===== src/rtl/port_out_uart_tx_pkg.sv =====
// Shared types and constants for the PortOut UART transmitter.
package port_out_uart_tx_pkg;

  typedef enum logic [1:0] {
    ST_IDLE  = 2'd0,
    ST_START = 2'd1,
    ST_DATA  = 2'd2,
    ST_STOP  = 2'd3
  } tx_state_e;

  localparam int unsigned WORD_W               = 32;
  localparam int unsigned UART_BYTES_PER_WORD  = 4;
  localparam int unsigned UART_BITS_PER_BYTE   = 8;
  localparam int unsigned DEFAULT_CLKS_PER_BIT = 434;
  localparam int unsigned DEFAULT_FIFO_DEPTH   = 4;
  localparam int unsigned BYTE_IDX_W           = $clog2(UART_BYTES_PER_WORD);
  localparam int unsigned BIT_IDX_W            = $clog2(UART_BITS_PER_BYTE);
  localparam int unsigned BIT_POS_W            = BYTE_IDX_W + BIT_IDX_W;

  // Position of a serial bit inside the word: byte n occupies bits [8n+7:8n].
  function automatic logic [BIT_POS_W-1:0] tx_bit_pos(input logic [BYTE_IDX_W-1:0] byte_idx,
                                                      input logic [BIT_IDX_W-1:0]  bit_idx);
    return {byte_idx, bit_idx};
  endfunction

endpackage


===== src/rtl/port_out_uart_tx_sync_fifo.sv =====
// Small synchronous FIFO with registered pointers, level and full/empty flags.
// The head entry is presented combinationally on dout.
module port_out_uart_tx_sync_fifo
  import port_out_uart_tx_pkg::*;
#(
  parameter int unsigned WIDTH = WORD_W,
  parameter int unsigned DEPTH = DEFAULT_FIFO_DEPTH
) (
  input  logic                   clk,
  input  logic                   reset,
  input  logic                   push,
  input  logic                   pop,
  input  logic [WIDTH-1:0]       din,
  output logic [WIDTH-1:0]       dout,
  output logic                   full,
  output logic                   empty,
  output logic [$clog2(DEPTH):0] level
);

  localparam int unsigned AW = $clog2(DEPTH);
  localparam int unsigned LW = AW + 1;

  logic [WIDTH-1:0] r_mem [DEPTH];
  logic [AW-1:0]    r_wr_ptr;
  logic [AW-1:0]    r_rd_ptr;
  logic [LW-1:0]    r_level;
  logic             r_full;
  logic             r_empty;
  logic             w_push_ok;
  logic             w_pop_ok;
  logic [LW-1:0]    w_level_nxt;

  assign w_push_ok = push && !r_full;
  assign w_pop_ok  = pop && !r_empty;

  always_comb begin
    w_level_nxt = r_level;
    case ({w_push_ok, w_pop_ok})
      2'b10:   w_level_nxt = r_level + LW'(1);
      2'b01:   w_level_nxt = r_level - LW'(1);
      default: w_level_nxt = r_level;
    endcase
  end

  // Pointers wrap naturally because DEPTH is a power of two.
  always_ff @(posedge clk or posedge reset) begin
    if (reset) begin
      r_wr_ptr <= '0;
      r_rd_ptr <= '0;
      r_level  <= '0;
      r_full   <= 1'b0;
      r_empty  <= 1'b1;
    end else begin
      if (w_push_ok) r_wr_ptr <= r_wr_ptr + AW'(1);
      if (w_pop_ok)  r_rd_ptr <= r_rd_ptr + AW'(1);
      r_level <= w_level_nxt;
      r_full  <= (w_level_nxt == LW'(DEPTH));
      r_empty <= (w_level_nxt == '0);
    end
  end

  always_ff @(posedge clk) begin
    if (w_push_ok) r_mem[r_wr_ptr] <= din;
  end

  assign dout  = r_mem[r_rd_ptr];
  assign full  = r_full;
  assign empty = r_empty;
  assign level = r_level;

endmodule


===== src/rtl/port_out_uart_tx.sv =====
// Processor PortOut sink: buffers written words and sends each as four 8N1 UART
// bytes, least significant byte first. Pushes into a full FIFO are dropped and flagged.
module port_out_uart_tx
  import port_out_uart_tx_pkg::*;
#(
  parameter int unsigned CLKS_PER_BIT = DEFAULT_CLKS_PER_BIT,
  parameter int unsigned FIFO_DEPTH   = DEFAULT_FIFO_DEPTH
) (
  input  logic                        clk,
  input  logic                        reset,
  input  logic                        wr_en,
  input  logic [WORD_W-1:0]           wr_data,
  input  logic                        clear_ovf,
  output logic                        tx,
  output logic                        busy,
  output logic                        fifo_full,
  output logic                        fifo_empty,
  output logic                        overflow,
  output logic [$clog2(FIFO_DEPTH):0] level
);

  localparam int unsigned LW     = $clog2(FIFO_DEPTH) + 1;
  localparam int unsigned BAUD_W = $clog2(CLKS_PER_BIT);
  localparam logic [BAUD_W-1:0]     BAUD_LAST = BAUD_W'(CLKS_PER_BIT - 1);
  localparam logic [BIT_IDX_W-1:0]  BIT_LAST  = BIT_IDX_W'(UART_BITS_PER_BYTE - 1);
  localparam logic [BYTE_IDX_W-1:0] BYTE_LAST = BYTE_IDX_W'(UART_BYTES_PER_WORD - 1);

  if (CLKS_PER_BIT < 2) begin : g_bad_cpb
    $error("CLKS_PER_BIT must be at least 2");
  end
  if ((FIFO_DEPTH < 2) || ((FIFO_DEPTH & (FIFO_DEPTH - 1)) != 0)) begin : g_bad_depth
    $error("FIFO_DEPTH must be a power of two and at least 2");
  end

  tx_state_e        r_state;
  tx_state_e        w_state_nxt;
  logic [BAUD_W-1:0]     r_baud;
  logic [BAUD_W-1:0]     w_baud_nxt;
  logic [BIT_IDX_W-1:0]  r_bit_idx;
  logic [BIT_IDX_W-1:0]  w_bit_idx_nxt;
  logic [BYTE_IDX_W-1:0] r_byte_idx;
  logic [BYTE_IDX_W-1:0] w_byte_idx_nxt;
  logic [WORD_W-1:0]     r_shift;
  logic [WORD_W-1:0]     w_shift_nxt;
  logic                  r_tx;
  logic                  w_tx_nxt;
  logic                  r_busy;
  logic                  r_ovf;
  logic                  w_baud_done;
  logic                  w_pop;
  logic [WORD_W-1:0]     w_fifo_dout;
  logic                  w_fifo_full;
  logic                  w_fifo_empty;
  logic [LW-1:0]         w_fifo_level;

  port_out_uart_tx_sync_fifo #(
    .WIDTH (WORD_W),
    .DEPTH (FIFO_DEPTH)
  ) u_fifo (
    .clk   (clk),
    .reset (reset),
    .push  (wr_en),
    .pop   (w_pop),
    .din   (wr_data),
    .dout  (w_fifo_dout),
    .full  (w_fifo_full),
    .empty (w_fifo_empty),
    .level (w_fifo_level)
  );

  // Sticky overflow; a dropped push wins over a simultaneous clear.
  always_ff @(posedge clk or posedge reset) begin
    if (reset) begin
      r_ovf <= 1'b0;
    end else if (wr_en && w_fifo_full) begin
      r_ovf <= 1'b1;
    end else if (clear_ovf) begin
      r_ovf <= 1'b0;
    end
  end

  assign w_baud_done = (r_baud == BAUD_LAST);

  always_ff @(posedge clk or posedge reset) begin
    if (reset) begin
      r_state <= ST_IDLE;
    end else begin
      r_state <= w_state_nxt;
    end
  end

  always_comb begin
    w_state_nxt = r_state;
    case (r_state)
      ST_IDLE:  if (!w_fifo_empty) w_state_nxt = ST_START;
      ST_START: if (w_baud_done) w_state_nxt = ST_DATA;
      ST_DATA:  if (w_baud_done && (r_bit_idx == BIT_LAST)) w_state_nxt = ST_STOP;
      ST_STOP:  if (w_baud_done) w_state_nxt = (r_byte_idx == BYTE_LAST) ? ST_IDLE : ST_START;
      default:  w_state_nxt = ST_IDLE;
    endcase
  end

  // Counter/shift-register updates and the next serial line level.
  always_comb begin
    w_pop          = 1'b0;
    w_baud_nxt     = w_baud_done ? '0 : r_baud + BAUD_W'(1);
    w_bit_idx_nxt  = r_bit_idx;
    w_byte_idx_nxt = r_byte_idx;
    w_shift_nxt    = r_shift;
    case (r_state)
      ST_IDLE: begin
        w_baud_nxt = '0;
        if (!w_fifo_empty) begin
          w_pop          = 1'b1;
          w_shift_nxt    = w_fifo_dout;
          w_byte_idx_nxt = '0;
        end
      end
      ST_START: if (w_baud_done) w_bit_idx_nxt = '0;
      ST_DATA:  if (w_baud_done && (r_bit_idx != BIT_LAST)) w_bit_idx_nxt = r_bit_idx + BIT_IDX_W'(1);
      ST_STOP:  if (w_baud_done && (r_byte_idx != BYTE_LAST)) w_byte_idx_nxt = r_byte_idx + BYTE_IDX_W'(1);
      default:  w_baud_nxt = '0;
    endcase
    case (w_state_nxt)
      ST_START: w_tx_nxt = 1'b0;
      ST_DATA:  w_tx_nxt = w_shift_nxt[tx_bit_pos(w_byte_idx_nxt, w_bit_idx_nxt)];
      default:  w_tx_nxt = 1'b1;
    endcase
  end

  always_ff @(posedge clk or posedge reset) begin
    if (reset) begin
      r_baud     <= '0;
      r_bit_idx  <= '0;
      r_byte_idx <= '0;
      r_shift    <= '0;
      r_tx       <= 1'b1;
      r_busy     <= 1'b0;
    end else begin
      r_baud     <= w_baud_nxt;
      r_bit_idx  <= w_bit_idx_nxt;
      r_byte_idx <= w_byte_idx_nxt;
      r_shift    <= w_shift_nxt;
      r_tx       <= w_tx_nxt;
      r_busy     <= (w_state_nxt != ST_IDLE);
    end
  end

  assign tx         = r_tx;
  assign busy       = r_busy;
  assign overflow   = r_ovf;
  assign fifo_full  = w_fifo_full;
  assign fifo_empty = w_fifo_empty;
  assign level      = w_fifo_level;

endmodule


===== config.mk =====
export PLATFORM = asap7
export DESIGN_NAME = port_out_uart_tx
export DESIGN_NICKNAME = d
export VERILOG_FILES = /design/src/rtl/port_out_uart_tx_pkg.sv /design/src/rtl/port_out_uart_tx_sync_fifo.sv /design/src/rtl/port_out_uart_tx.sv
export SDC_FILE = /design/constraint.sdc
export NUM_CORES = 1
export LEC_CHECK = 0
export BUFFER_PORTS_ARGS = -buffer_cell BUFx4_ASAP7_75t_R
export CAP_MARGIN = 20
export CORE_MARGIN = 2.5
export CORE_UTILIZATION = 30
export CORNER = TC
export DETAILED_ROUTE_END_ITERATION = 7
export PLACE_DENSITY = 0.5
export SYNTH_ARGS = -nofsm -noshare
export SYNTH_HDL_FRONTEND = slang
export SYNTH_SLANG_ARGS = --single-unit

===== constraint.sdc =====
# times in ps, capacitances in fF
create_clock -name clk -period 800 [get_ports clk]
set_input_delay 240 -clock clk [delete_from_list [all_inputs] [get_ports clk]]
set_output_delay 240 -clock clk [all_outputs]
set_load 2 [all_outputs]

Word level (Yosys, flattened, before mapping)
Memories as Yosys holds them, arrays and structs flattened. Index checks and enable logic that the tools add are counted.

Register bits: 60. Memory bits (writable): 128. Bits of input ports: 36. Output and inout port bits: 8. Logic and storage cells: 73. Memories kept: 1.

Add/subtract/negate cells: 7. Order comparisons: 1. Equality and inequality tests: 13. Muxes and demuxes: 26. Reductions and logical operators: 12.

Memories: u_fifo.r_mem (words 4, width 32, read ports 1, clocked after Yosys merged registers in 0, wr ports 1, RTL line port_out_uart_tx_sync_fifo.sv:23) `logic [WIDTH-1:0] r_mem [DEPTH];`.

Operator list (count): $mux W32 (2); $mux W9 (2); $mux W2 (6); $pmux W3 S2 (2); $eq A2 B2 Y1 const B (5); $add A9 B1 Y9 const B (1); $eq A9 B9 Y1 const B (1); $mux W1 (8); $pmux W2 S4 (1); $add A2 B1 Y2 const B (3); $add A3 B1 Y3 const B (2); $eq A2 B1 Y1 const B (3); $eq A3 B3 Y1 const B (2); $logic_and A1 B1 Y1 (6); $lt A5 B6 Y1 const B (1); $mux W3 (2); $bmux W1 S5 (1); $pmux W2 S2 (1); $reduce_bool A2 Y1 (2); $logic_not A3 Y1 (1); $ne A3 B3 Y1 const B (1); $sub A3 B1 Y3 const B (1); $logic_not A1 Y1 (2); $logic_not A2 Y1 (1); other kinds (2) (2).

Logic depth before layout (Yosys ltp)
Gate-level depths: netlist of run 1.

Word-level depth: 7. Mapped depth: 11.

Hierarchy
Synthesis of run 1 repeated with hierarchy kept, for this count alone.

Cells, all modules: 981. Area total of the unflattened synthesis: 131.920 µm².

Modules (own cells, without submodules): port_out_uart_tx_sync_fifo (instances 1, cells an instance 706, area each 91.140 µm²); port_out_uart_tx (instances 1, cells an instance 275, area each 40.780 µm²).

Worst setup path after synthesis of run 1
No wires, ideal clock.

Path kind: input port to flip-flop. Start: in wr_en. End: reg u_fifo.r_empty, in the netlist u_fifo.empty. Data arrival time: 391.4 ps. Required time: 779.5 ps. Path slack: 388.1 ps. Stages: 7. Path buffers: 0. Path through: NAND2x1 -> OR4x1 -> INVx1 -> AO21x1 -> XNOR2x2 -> INVx1 -> AND3x1.

Word-level cells in the longest chain between the ends: 4. Elaborated cells on any way between the ends: 5. Classes of those cells: 2 x eq/ne; 1 x mux; 2 x reduce/logical.

RTL lines: from (decl) (RTL line port_out_uart_tx.sv:11) `input logic wr_en,`; $logic_and A1 B1 Y1 (*) (RTL line port_out_uart_tx_sync_fifo.sv:33) `assign w_push_ok = push && !r_full;`; $eq A2 B1 Y1 or $eq A2 B2 Y1 (tied branches) (RTL line port_out_uart_tx_sync_fifo.sv:38) `case ({w_push_ok, w_pop_ok})`; $pmux W3 S2 (*) (RTL line port_out_uart_tx_sync_fifo.sv:38); net u_fifo.w_level_nxt[2] (RTL line port_out_uart_tx_sync_fifo.sv:31) `logic [LW-1:0] w_level_nxt;`; $logic_not A3 Y1 (*) (RTL line port_out_uart_tx_sync_fifo.sv:58) `r_empty <= (w_level_nxt == '0);`; to (signal assigned) (RTL line port_out_uart_tx_sync_fifo.sv:58); to (decl) (RTL line port_out_uart_tx_sync_fifo.sv:28) `logic r_empty;`.

The timed path passes the listed nets; every way through them passes the cells marked *. A chain may end at the register's enable or synchronous reset.

Final worst setup path of run 1
Start: reg u_fifo.r_rd_ptr[0]. End: reg r_tx, in the netlist tx.

Word-level cells in the longest chain between the ends: 6.

RTL lines: from (decl) (RTL line port_out_uart_tx_sync_fifo.sv:25) `logic [AW-1:0] r_rd_ptr;`; from (signal assigned) (RTL line port_out_uart_tx_sync_fifo.sv:55) `if (w_pop_ok) r_rd_ptr <= r_rd_ptr + AW'(1);`; $mem_v2 Z4 W32; $mux W32 (RTL line port_out_uart_tx.sv:113) `if (!w_fifo_empty) begin`; $mux W32 (RTL line port_out_uart_tx.sv:110) `case (r_state)`; net w_shift_nxt[30] (RTL line port_out_uart_tx.sv:44) `logic [WORD_W-1:0] w_shift_nxt;`; $bmux W1 S5 (RTL line port_out_uart_tx.sv:126) `ST_DATA: w_tx_nxt = w_shift_nxt[tx_bit_pos(w_byte_idx_nxt, w_bit_idx_nxt)];`; $mux W1 (not written as such) (RTL line port_out_uart_tx.sv:126); $pmux W1 S2 (RTL line port_out_uart_tx.sv:124) `case (w_state_nxt)`; net w_tx_nxt (RTL line port_out_uart_tx.sv:46) `logic w_tx_nxt;`; to (signal assigned) (RTL line port_out_uart_tx.sv:144) `r_tx <= w_tx_nxt;`; to (decl) (RTL line port_out_uart_tx.sv:45) `logic r_tx;`.

The timed path passes the listed nets, and every way through them passes these cells. The select of a mux whose other input is x is not followed.

==> run_summary.xml, run 1 <==
<?xml version="1.0" encoding="UTF-8"?>
<metrics>
  <group name="die">
    <metric name="rows" unit="">76</metric>
    <metric name="design.portCount" unit="">44</metric>
    <metric name="initial_util" unit="%">30.7</metric>
    <metric name="chip_width" unit="µm">25.9</metric>
    <metric name="die_h" unit="µm">25.9</metric>
    <metric name="floorplan.die_area" unit="µm²">670</metric>
    <metric name="core" unit="µm²">427</metric>
  </group>
  <group name="route">
    <metric name="routedWlPerCell" unit="µm">2.11</metric>
    <metric name="vias" unit="">8095</metric>
    <metric name="m2_wl" unit="mm">1.15</metric>
    <metric name="route.detailed.vias_per_inst" unit="">6.79</metric>
    <metric name="detailroute.wirelength.m4" unit="µm">150</metric>
    <metric name="postRouteAntennaNets" unit="">0</metric>
    <metric name="drt_wl_total" unit="mm">2.52</metric>
    <metric name="first_iter_violations" unit="">233</metric>
    <metric name="firstDrtPassIters" unit="">4</metric>
    <metric name="route.detailed.drc" unit="">0</metric>
    <metric name="m3WireLength" unit="mm">1.17</metric>
  </group>
  <group name="clocking">
    <metric name="total_number_of_h_tree_levels" unit="">4</metric>
    <metric name="clk_path_buf_depth" unit="">2</metric>
    <metric name="post_cts.resized_instances" unit="">0</metric>
    <metric name="cts_setup_buffers" unit="">0</metric>
    <metric name="clock_sinks" unit="">188</metric>
    <metric name="insertion_delay_to_the_later_sink_of_the_worst_skew_pair" unit="ps">88</metric>
    <metric name="worst_setup_hold_path_clk_slew" unit="ps">18</metric>
    <metric name="cts_inserted_buffers" unit="">17</metric>
    <metric name="clk_root_buffer_cell" unit="">BUFx4_ASAP7_75t_R</metric>
    <metric name="cts_tree" unit="">built</metric>
    <metric name="ctsHoldBuffers" unit="">0</metric>
  </group>
  <group name="logic_synthesis">
    <metric name="synthesis.yosys.warnings" unit="">1</metric>
    <metric name="netlist_top_cells_count" unit="">139 x AO21x1_ASAP7_75t_R, 136 x NOR2x1_ASAP7_75t_R, 128 x DFFHQNx1_ASAP7_75t_R</metric>
    <metric name="synthArstFlopShare" unit="%">31.9</metric>
    <metric name="syn_inst" unit="">962</metric>
    <metric name="synth.lib_cells_used.distinct" unit="">36</metric>
    <metric name="synth_seq_cells" unit="">188</metric>
    <metric name="sequential_fraction_of_the_synthesis_area" unit="%">45.9</metric>
    <metric name="yosysMostFrequentCell" unit="">AO21x1_ASAP7_75t_R</metric>
    <metric name="synth_flop_cell" unit="">DFFHQNx1_ASAP7_75t_R</metric>
    <metric name="postSynthAreaPerCell" unit="µm²">0.136</metric>
    <metric name="synth_area" unit="µm²">131</metric>
    <metric name="netlist_top_cells_area" unit="">DFFHQNx1_ASAP7_75t_R 29%, DFFASRHQNx1_ASAP7_75t_R 17%, AO21x1_ASAP7_75t_R 9.3%, NOR2x1_ASAP7_75t_R 9.1%, NAND2x1_ASAP7_75t_R 6.4%</metric>
    <metric name="synth_top_area_cell" unit="">DFFHQNx1_ASAP7_75t_R</metric>
    <metric name="synth_top_area_share" unit="%">28.5</metric>
  </group>
  <group name="pwr">
    <metric name="leakagePower" unit="nW">119</metric>
    <metric name="p_clk_share" unit="%">22.2</metric>
    <metric name="p_comb_share" unit="%">28.5</metric>
    <metric name="power.switching_fraction" unit="%">30.7</metric>
    <metric name="power-per-cell-area" unit="mW/mm²">7370</metric>
    <metric name="highest_ir_drop_seen_on_vdd" unit="mV">1.98</metric>
    <metric name="p_switching" unit="W">0.000327</metric>
    <metric name="p_seq_share" unit="%">49.2</metric>
    <metric name="p_int" unit="W">0.000738</metric>
  </group>
  <group name="critical_path">
    <metric name="critical_path_required" unit="ps">878</metric>
    <metric name="critical_path_arrival" unit="ps">571</metric>
    <metric name="critPathMaxFanout" unit="">71</metric>
    <metric name="crit_path_end_kind" unit="">register</metric>
    <metric name="startpoint_type" unit="">register</metric>
    <metric name="critical_path_class" unit="">register to register</metric>
  </group>
  <group name="final_layout">
    <metric name="antenna_cells_inserted" unit="">0</metric>
    <metric name="post_layout_nonfiller_instances" unit="">1193</metric>
    <metric name="nNetsFinal" unit="">1064</metric>
    <metric name="drive_above_1_share" unit="%">23.5</metric>
    <metric name="fillerInstances" unit="">2015</metric>
    <metric name="multiInputGateArea" unit="µm²">60.6</metric>
    <metric name="seqCellArea" unit="µm²">60.1</metric>
    <metric name="synthToLayoutAreaGrowth" unit="%">10.5</metric>
  </group>
  <group name="hold_path">
    <metric name="timing.hold.worst.class" unit="">register to register</metric>
  </group>
  <group name="global_route">
    <metric name="grt_most_used_layer" unit="">M2</metric>
    <metric name="globalRouteOverflowTotal" unit="">0</metric>
    <metric name="via_count_of_the_first_global_routing_pass" unit="">7163</metric>
    <metric name="grt.m3_usage" unit="%">8.60</metric>
    <metric name="grt_first_pass_wirelength" unit="mm">3.92</metric>
    <metric name="grt.m2_usage" unit="%">10.9</metric>
    <metric name="pin_count_of_the_biggest_net_entering_global_routing" unit="">131</metric>
    <metric name="use_m4" unit="%">1.49</metric>
    <metric name="grtUsageTotal" unit="%">4.55</metric>
  </group>
  <group name="timing">
    <metric name="maxSlewHeadroom" unit="%">7.85</metric>
    <metric name="timing.final.crit_period" unit="ps">493</metric>
    <metric name="max_clock_freq" unit="MHz">2030</metric>
    <metric name="post-route-period-util" unit="%">61.7</metric>
    <metric name="setup_total_negative_slack" unit="ps">0</metric>
    <metric name="fin_ws" unit="ps">307</metric>
    <metric name="finalMaxSlewViolations" unit="">0</metric>
    <metric name="finalHoldViolations" unit="">0</metric>
    <metric name="grt_setup_unrepaired" unit="">no</metric>
    <metric name="timing_worst_slew_pin_value" unit="ps">295</metric>
    <metric name="setup_violations" unit="">0</metric>
    <metric name="final.setup_skew" unit="ps">6.42</metric>
  </group>
  <group name="run">
    <metric name="max-cap-violations" unit="">0</metric>
  </group>
  <group name="place">
    <metric name="dp_hpwl" unit="mm">1.60</metric>
    <metric name="placement.io_buffers" unit="">43</metric>
    <metric name="placement.setup.worst_slack" unit="ps">325</metric>
    <metric name="dpl_cells" unit="">1160</metric>
    <metric name="gp_congestion" unit="">0.522</metric>
  </group>
  <group name="status">
    <metric name="outcome" unit="">complete, no violations</metric>
  </group>
</metrics>
cell usage in the layout, fill, tap and decap left out, drive strengths merged, types with 5 or more instances in the layout:
cell type and instances:
OA21 17, AO21 139, BUF 74, DFFASRHQN 60, DFFHQN 128, OA31 26
AND4 25, OA211 69, XNOR2 8, OR4 8, AND3 13, AO221 10
OR3 22, OR2 5, TIEHI 60, NAND2 96, INV 121, NOR2 136
AND2 7
worst max-delay path, cell delays in order (launching register included):
cell and delay [ps]:
DFFASRHQNx1_ASAP7_75t_R 59, BUFx6f_ASAP7_75t_R 32, BUFx24_ASAP7_75t_R 64, NAND2x1_ASAP7_75t_R 14, OA211x2_ASAP7_75t_R 39, OA31x2_ASAP7_75t_R 26
OA31x2_ASAP7_75t_R 27, OR4x2_ASAP7_75t_R 44, AO33x2_ASAP7_75t_R 39, OR4x1_ASAP7_75t_R 36, OA211x2_ASAP7_75t_R 35
through the flow:
step                      instance area [µm²]  total power [W]  hold WS, ps  util, %
after global placement                    138         0.000839         69.3     32.4
after CTS                                 144          0.00107         68.7     33.8
after detailed placement                  138         0.000839         68.9     32.4
final                                     144          0.00106         68.9     33.9
after floorplan                           133         0.000804         69.3        -
after global routing                      144          0.00111         71.6     33.9
state kept, by name (all words and copies together), names as in the netlist:
signal,flops
busy,1
overflow,1
r_baud,9
r_bit_idx,3
r_byte_idx,2
r_shift,32
r_state,2
tx,1
u_fifo.empty,1
u_fifo.full,1
u_fifo.level,3
u_fifo.r_mem,128
u_fifo.r_rd_ptr,2
u_fifo.r_wr_ptr,2
cells by family after synthesis:
| kind of cell | after synthesis | synth area share, % |
|---|---|---|
| AO/OA/AOI/OAI | 269 | 23.2 |
| flip-flops | 188 | 45.9 |
| buffers and inverters | 177 | 7.72 |
| other | 1 | 0.0334 |
| AND/OR/NAND/NOR | 317 | 21.9 |
| XOR/XNOR | 10 | 1.23 |
worst paths after layout:
check / from / endpoint / slack (ps) / cells past startpoint
min in group asynchronous: reset / overflow / 200 / 2
hold reg to reg: overflow / overflow / 69 / 2
setup / recovery: u_fifo.r_rd_ptr[0] / tx / 307 / 10
setup reg to reg: u_fifo.r_rd_ptr[0] / tx / 307 / 10
hold / removal: overflow / overflow / 69 / 2
max in group asynchronous: reset / r_shift[26] / 471 / 3
layout make-up:
class                           count  area share (%)
Timing Repair Buffer               54            4.11
Multi-Input combinational cell    596            41.9
Inverter                          111            3.37
Tie cell                           60            1.82
Clock inverter                     12            1.11
Clock buffer                       20            3.02
Tap cell                          152            3.07
Sequential cell                   188            41.6
routing by layer:
metal | vias to the layer above | share of wire, %
M7 | - | 0
M6 | 0 | 0
M5 | 0 | 1.9
M4 | 37 | 6.0
M3 | 259 | 46
M2 | 4503 | 46
M1 | 3296 | -
power groups by stage:
stage | sequential (W) | clock, W | combinational (W)
floorplan | 0.000529 | 0 | 0.000275
global placement | 0.000535 | 0 | 0.000303
detailed placement | 0.000535 | 0 | 0.000304
CTS | 0.000526 | 0.000241 | 0.000306
global route | 0.000531 | 0.000250 | 0.000324
finish | 0.000524 | 0.000237 | 0.000304
Power figures use the tool's default switching activity.
==> inputs of run 2 (changes only) <==
- PLACE_DENSITY: 0.5 -> 0.52
- clock period: 800 -> 450 ps (I/O delays scaled with it)
==> run_summary.xml, run 2 (same netlist as run 1, synthesis figures left out) <==
<?xml version="1.0" encoding="UTF-8"?>
<metrics>
  <group name="timing">
    <metric name="timing.final.crit_period" unit="ps">436</metric>
    <metric name="post-route-period-util" unit="%">96.8</metric>
    <metric name="maxSlewHeadroom" unit="%">51.3</metric>
    <metric name="timing_worst_slew_pin_value" unit="ps">156</metric>
    <metric name="final.setup_skew" unit="ps">5.71</metric>
    <metric name="grt_setup_unrepaired" unit="">no</metric>
    <metric name="finalHoldViolations" unit="">0</metric>
    <metric name="setup_total_negative_slack" unit="ps">0</metric>
    <metric name="setup_violations" unit="">0</metric>
    <metric name="finalMaxSlewViolations" unit="">0</metric>
    <metric name="max_clock_freq" unit="MHz">2290</metric>
  </group>
  <group name="final_layout">
    <metric name="largest_register_ffs" unit="">128</metric>
    <metric name="post_layout_nonfiller_instances" unit="">1202</metric>
    <metric name="commonest_non_fill_non_tap_cells_in_the_layout" unit="">139 x AO21x1_ASAP7_75t_R, 136 x NOR2x1_ASAP7_75t_R, 128 x DFFHQNx1_ASAP7_75t_R</metric>
    <metric name="reg_top3" unit="">u_fifo.r_mem: 128 flops, r_shift: 32 flops, r_baud: 9 flops</metric>
    <metric name="final_area" unit="µm²">145</metric>
    <metric name="fillerInstances" unit="">2050</metric>
    <metric name="antenna_cells_inserted" unit="">0</metric>
    <metric name="nNetsFinal" unit="">1073</metric>
    <metric name="commonest_non_fill_non_tap_cell_in_the_layout" unit="">AO21x1_ASAP7_75t_R</metric>
    <metric name="synthToLayoutAreaGrowth" unit="%">10.7</metric>
    <metric name="drive_above_1_share" unit="%">24.2</metric>
    <metric name="largest_register" unit="">u_fifo.r_mem</metric>
  </group>
  <group name="route">
    <metric name="postRouteAntennaNets" unit="">0</metric>
    <metric name="first_iter_violations" unit="">166</metric>
    <metric name="m2_wl" unit="mm">1.14</metric>
    <metric name="drt_wl_total" unit="mm">2.53</metric>
    <metric name="firstDrtPassIters" unit="">4</metric>
    <metric name="route.detailed.vias_per_inst" unit="">6.79</metric>
    <metric name="vias" unit="">8166</metric>
    <metric name="m3WireLength" unit="mm">1.17</metric>
    <metric name="detailroute.wirelength.m4" unit="µm">134</metric>
    <metric name="route.detailed.drc" unit="">0</metric>
    <metric name="top_layer" unit="">M5</metric>
    <metric name="routedWlPerCell" unit="µm">2.10</metric>
  </group>
  <group name="die">
    <metric name="rows" unit="">76</metric>
    <metric name="chip_width" unit="µm">25.9</metric>
    <metric name="floorplan.die_area" unit="µm²">670</metric>
    <metric name="design.portCount" unit="">44</metric>
    <metric name="initial_util" unit="%">30.7</metric>
    <metric name="die_h" unit="µm">25.9</metric>
    <metric name="core" unit="µm²">427</metric>
  </group>
  <group name="pwr">
    <metric name="power.total" unit="W">0.00186</metric>
    <metric name="power-per-cell-area" unit="mW/mm²">12900</metric>
    <metric name="highest_ir_drop_seen_on_vdd" unit="mV">3.51</metric>
    <metric name="leakagePower" unit="nW">120</metric>
  </group>
  <group name="clocking">
    <metric name="total_number_of_h_tree_levels" unit="">4</metric>
    <metric name="cts_tree" unit="">built</metric>
    <metric name="cts_inserted_buffers" unit="">17</metric>
    <metric name="post_cts.resized_instances" unit="">0</metric>
    <metric name="clk_root_buffer_cell" unit="">BUFx4_ASAP7_75t_R</metric>
    <metric name="clk_path_buf_depth" unit="">2</metric>
    <metric name="ctsHoldBuffers" unit="">0</metric>
    <metric name="insertion_delay_to_the_later_sink_of_the_worst_skew_pair" unit="ps">88</metric>
    <metric name="worst_setup_hold_path_clk_slew" unit="ps">17</metric>
    <metric name="cts_setup_buffers" unit="">0</metric>
    <metric name="clock_sinks" unit="">188</metric>
  </group>
  <group name="place">
    <metric name="dp_hpwl" unit="mm">1.63</metric>
    <metric name="gp_congestion" unit="">0.527</metric>
    <metric name="placement.io_buffers" unit="">43</metric>
    <metric name="dpl_cells" unit="">1170</metric>
    <metric name="postPlaceCellArea" unit="µm²">139</metric>
  </group>
  <group name="global_route">
    <metric name="globalRouteOverflowTotal" unit="">0</metric>
    <metric name="pin_count_of_the_biggest_net_entering_global_routing" unit="">66</metric>
    <metric name="grt_first_pass_wirelength" unit="mm">3.97</metric>
    <metric name="via_count_of_the_first_global_routing_pass" unit="">7537</metric>
    <metric name="grtUsageTotal" unit="%">4.60</metric>
  </group>
  <group name="status">
    <metric name="outcome" unit="">complete, no violations</metric>
  </group>
  <group name="hold_path">
    <metric name="timing.hold.worst.class" unit="">register to register</metric>
  </group>
  <group name="critical_path">
    <metric name="critical_path_class" unit="">register to register</metric>
    <metric name="critPathMaxFanout" unit="">13</metric>
    <metric name="critical_path_required" unit="ps">529</metric>
    <metric name="critical_path_arrival" unit="ps">514</metric>
    <metric name="startpoint_type" unit="">register</metric>
    <metric name="crit_path_end_kind" unit="">register</metric>
  </group>
  <group name="run">
    <metric name="max-cap-violations" unit="">0</metric>
  </group>
</metrics>
## run 2: cell types whose count changed in the layout (fill, tap and decap cells not counted), moves of 3 or more
cell | before | now
BUFx3_ASAP7_75t_R | 6 | 11
INVx5_ASAP7_75t_R | 5 | 2
BUFx10_ASAP7_75t_R | 16 | 21
BUFx6f_ASAP7_75t_R | 4 | 7
BUFx24_ASAP7_75t_R | 3 | 0
## run 2: cell type report
type	instances	area, µm²	area share, %
Clock buffer	22	4.13	2.85
Clock inverter	10	1.36	0.936
Inverter	111	4.87	3.36
Multi-Input combinational cell	596	60.6	41.8
Sequential cell	188	60.1	41.5
Tap cell	152	4.43	3.06
Tie cell	60	2.62	1.81
Timing Repair Buffer	63	6.78	4.68
## run 2: through the flow
stage	utilization, %	hold WS (ps)	setup slack, ps
after floorplan	-	69.3	41.6
final	34.0	68.2	14.2
after global routing	34.0	68.7	3.83
after detailed placement	32.7	68.9	22.0
after CTS	34.0	68.6	14.7
after global placement	32.7	68.4	23.5
## run 2: final timing paths
check,start,to,slack [ps],cells past startpoint
min in group asynchronous,reset,overflow,74,2
worst min-delay path,overflow,overflow,68,2
worst max-delay path,r_baud[8],tx,14,8
max in group asynchronous,reset,u_fifo.r_rd_ptr[1],268,3
worst min register to register,overflow,overflow,68,2
worst max register to register,r_baud[8],tx,14,8
## run 2: metal layers
| metal | vias up | global-route usage [%] |
|---|---|---|
| M1 | 3314 | - |
| M2 | 4565 | 10.8 |
| M3 | 242 | 8.80 |
| M4 | 45 | 1.25 |
| M5 | 0 | 1.65 |
| M6 | 0 | 0 |
| M7 | - | 0 |
## run 2: power by group
group / internal [W] / switching [W]
combinational: 0.000297 / 0.000244
clock: 0.000199 / 0.000192
sequential: 0.000796 / 0.000136
total: 0.00129 / 0.000573
## run 2: worst max-delay path, cell delays in order (launching register included)
cell and delay (ps):
DFFASRHQNx1_ASAP7_75t_R 70, OR2x2_ASAP7_75t_R 31, OR5x1_ASAP7_75t_R 72, OA21x2_ASAP7_75t_R 42, OR3x2_ASAP7_75t_R 54, AO221x2_ASAP7_75t_R 42
AO33x2_ASAP7_75t_R 41, OR4x1_ASAP7_75t_R 37, OA211x2_ASAP7_75t_R 35
==> inputs of run 3 (changes only) <==
- BUFFER_PORTS_ARGS: -buffer_cell BUFx4_ASAP7_75t_R -> not set
- DONT_BUFFER_PORTS: not set -> 1
- PLACE_DENSITY: 0.52 -> 0.51
==> run_summary.xml, run 3 (same netlist as run 1, synthesis figures left out) <==
<?xml version="1.0" encoding="UTF-8"?>
<metrics>
  <group name="status">
    <metric name="outcome" unit="">complete, no violations</metric>
  </group>
  <group name="final_layout">
    <metric name="nNetsFinal" unit="">1032</metric>
    <metric name="antenna_cells_inserted" unit="">0</metric>
    <metric name="largest_register_ffs" unit="">128</metric>
    <metric name="synthToLayoutAreaGrowth" unit="%">8.03</metric>
    <metric name="commonest_non_fill_non_tap_cell_in_the_layout" unit="">AO21x1_ASAP7_75t_R</metric>
    <metric name="post_layout_nonfiller_instances" unit="">1161</metric>
    <metric name="largest_register" unit="">u_fifo.r_mem</metric>
    <metric name="reg_top3" unit="">u_fifo.r_mem: 128 flops, r_shift: 32 flops, r_baud: 9 flops</metric>
    <metric name="drive_above_1_share" unit="%">21.1</metric>
    <metric name="commonest_non_fill_non_tap_cells_in_the_layout" unit="">139 x AO21x1_ASAP7_75t_R, 136 x NOR2x1_ASAP7_75t_R, 128 x DFFHQNx1_ASAP7_75t_R</metric>
  </group>
  <group name="timing">
    <metric name="finalMaxSlewViolations" unit="">0</metric>
    <metric name="final.setup_skew" unit="ps">5.84</metric>
    <metric name="setup_total_negative_slack" unit="ps">0</metric>
    <metric name="timing.final.crit_period" unit="ps">434</metric>
    <metric name="post-route-period-util" unit="%">96.5</metric>
    <metric name="finalHoldViolations" unit="">0</metric>
    <metric name="max_clock_freq" unit="MHz">2300</metric>
    <metric name="grt_setup_unrepaired" unit="">no</metric>
    <metric name="setup_violations" unit="">0</metric>
    <metric name="maxSlewHeadroom" unit="%">39.3</metric>
    <metric name="timing_worst_slew_pin_value" unit="ps">194</metric>
    <metric name="final.hold.worst_slack" unit="ps">50.5</metric>
  </group>
  <group name="critical_path">
    <metric name="crit_path_end_kind" unit="">register</metric>
    <metric name="worst_setup_path_startpoint" unit="">r_baud[8]</metric>
    <metric name="r2r-start" unit="">r_baud[8]</metric>
    <metric name="worst_path_dominant_cell_family" unit="">simple AND/OR/NAND/NOR gates</metric>
    <metric name="critPathMaxFanout" unit="">13</metric>
    <metric name="cp_num_buf_inv" unit="">0</metric>
    <metric name="critical_path_required" unit="ps">529</metric>
    <metric name="path_cells" unit="">OR2x2 &gt; OR5x1 &gt; OA21x2 &gt; OR3x2 &gt; AO221x2 &gt; AO33x2 &gt; OR4x1 &gt; OA211x2</metric>
    <metric name="critical_path_class" unit="">register to register</metric>
    <metric name="worst_path_largest_cell_delay" unit="ps">72</metric>
    <metric name="critical_path_arrival" unit="ps">513</metric>
    <metric name="timing.critical_path.slowest_stage_cell" unit="">OR5x1_ASAP7_75t_R</metric>
    <metric name="startpoint_type" unit="">register</metric>
  </group>
  <group name="route">
    <metric name="first_iter_violations" unit="">206</metric>
    <metric name="routedWlPerCell" unit="µm">2.16</metric>
    <metric name="postRouteAntennaNets" unit="">0</metric>
    <metric name="firstDrtPassIters" unit="">4</metric>
    <metric name="route.detailed.drc" unit="">0</metric>
    <metric name="vias" unit="">7907</metric>
    <metric name="drt_wl_total" unit="mm">2.51</metric>
    <metric name="route.detailed.vias_per_inst" unit="">6.81</metric>
  </group>
  <group name="global_route">
    <metric name="pin_count_of_the_biggest_net_entering_global_routing" unit="">66</metric>
    <metric name="grtUsageTotal" unit="%">4.57</metric>
    <metric name="via_count_of_the_first_global_routing_pass" unit="">7221</metric>
    <metric name="grt_first_pass_wirelength" unit="mm">3.91</metric>
    <metric name="globalRouteOverflowTotal" unit="">0</metric>
  </group>
  <group name="die">
    <metric name="die_h" unit="µm">25.9</metric>
    <metric name="chip_width" unit="µm">25.9</metric>
    <metric name="design.portCount" unit="">44</metric>
    <metric name="rows" unit="">76</metric>
    <metric name="floorplan.die_area" unit="µm²">670</metric>
    <metric name="core" unit="µm²">427</metric>
    <metric name="initial_util" unit="%">30.7</metric>
  </group>
  <group name="place">
    <metric name="gp_congestion" unit="">0.529</metric>
    <metric name="dp_hpwl" unit="mm">1.67</metric>
    <metric name="placement.io_buffers" unit="">0</metric>
    <metric name="dpl_cells" unit="">1129</metric>
  </group>
  <group name="clocking">
    <metric name="cts_inserted_buffers" unit="">17</metric>
    <metric name="ctsHoldBuffers" unit="">0</metric>
    <metric name="cts_setup_buffers" unit="">0</metric>
    <metric name="clock_sinks" unit="">188</metric>
    <metric name="total_number_of_h_tree_levels" unit="">4</metric>
    <metric name="worst_setup_hold_path_clk_slew" unit="ps">19</metric>
    <metric name="cts_tree" unit="">built</metric>
    <metric name="clk_path_buf_depth" unit="">2</metric>
    <metric name="insertion_delay_to_the_later_sink_of_the_worst_skew_pair" unit="ps">88</metric>
    <metric name="post_cts.resized_instances" unit="">0</metric>
    <metric name="clk_root_buffer_cell" unit="">BUFx4_ASAP7_75t_R</metric>
  </group>
  <group name="pwr">
    <metric name="power-per-cell-area" unit="mW/mm²">13500</metric>
    <metric name="leakagePower" unit="nW">116</metric>
    <metric name="highest_ir_drop_seen_on_vdd" unit="mV">3.08</metric>
  </group>
  <group name="hold_path">
    <metric name="hp-start" unit="">wr_data[0]</metric>
    <metric name="timing.hold.worst.class" unit="">input port to register</metric>
  </group>
  <group name="run">
    <metric name="max-cap-violations" unit="">0</metric>
  </group>
</metrics>
==> run 3: layer usage <==
metal / part of all wire, % / up-vias / track usage, % / wire [µm]
M7: 0 / - / 0 / 0
M6: 0 / 0 / 0 / 0
M5: 3.3 / 0 / 1.63 / 82
M4: 6.8 / 50 / 1.58 / 171
M3: 47 / 249 / 8.75 / 1170
M2: 43 / 4376 / 10.4 / 1080
M1: - / 3232 / - / -
==> run 3: final cells by class <==
cell class | count | area (µm²)
multi-input combinational | 596 | 60.6
clock inverter | 5 | 0.437
tie | 60 | 2.62
inverter | 111 | 4.87
sequential | 188 | 60.1
tap | 152 | 4.43
fill | 1960 | 285
timing repair buffer | 22 | 2.57
clock buffer | 27 | 5.72
==> run 3: per-stage QoR <==
stage / util (%) / area [µm²] / total power [W] / worst slack, ps
3_5_place_dp: 31.7 / 135 / 0.00147 / 24.4
4_1_cts: 33.1 / 141 / 0.00193 / 13.9
5_1_grt: 33.1 / 141 / 0.00198 / 11.1
3_3_place_gp: 31.7 / 135 / 0.00147 / 24.7
2_1_floorplan: - / 133 / 0.00143 / 41.6
6_report: 33.1 / 141 / 0.00191 / 15.8
==> run 3: worst paths after layout <==
path                                 endpoint  slack (ps)  cells past startpoint
max                                        tx          16                      8
min                        u_fifo.r_mem[1][0]          50                      1
max reg2reg                                tx          16                      8
min reg2reg                        r_shift[6]          71                      2
max in group asynchronous         r_shift[19]         275                      2
min in group asynchronous            overflow          59                      1
==> run 3: power breakdown <==
group	internal [W]	switching (W)
clock network	0.000270	0.000186
logic	0.000284	0.000238
registers	0.000796	0.000137
total	0.00135	0.000560
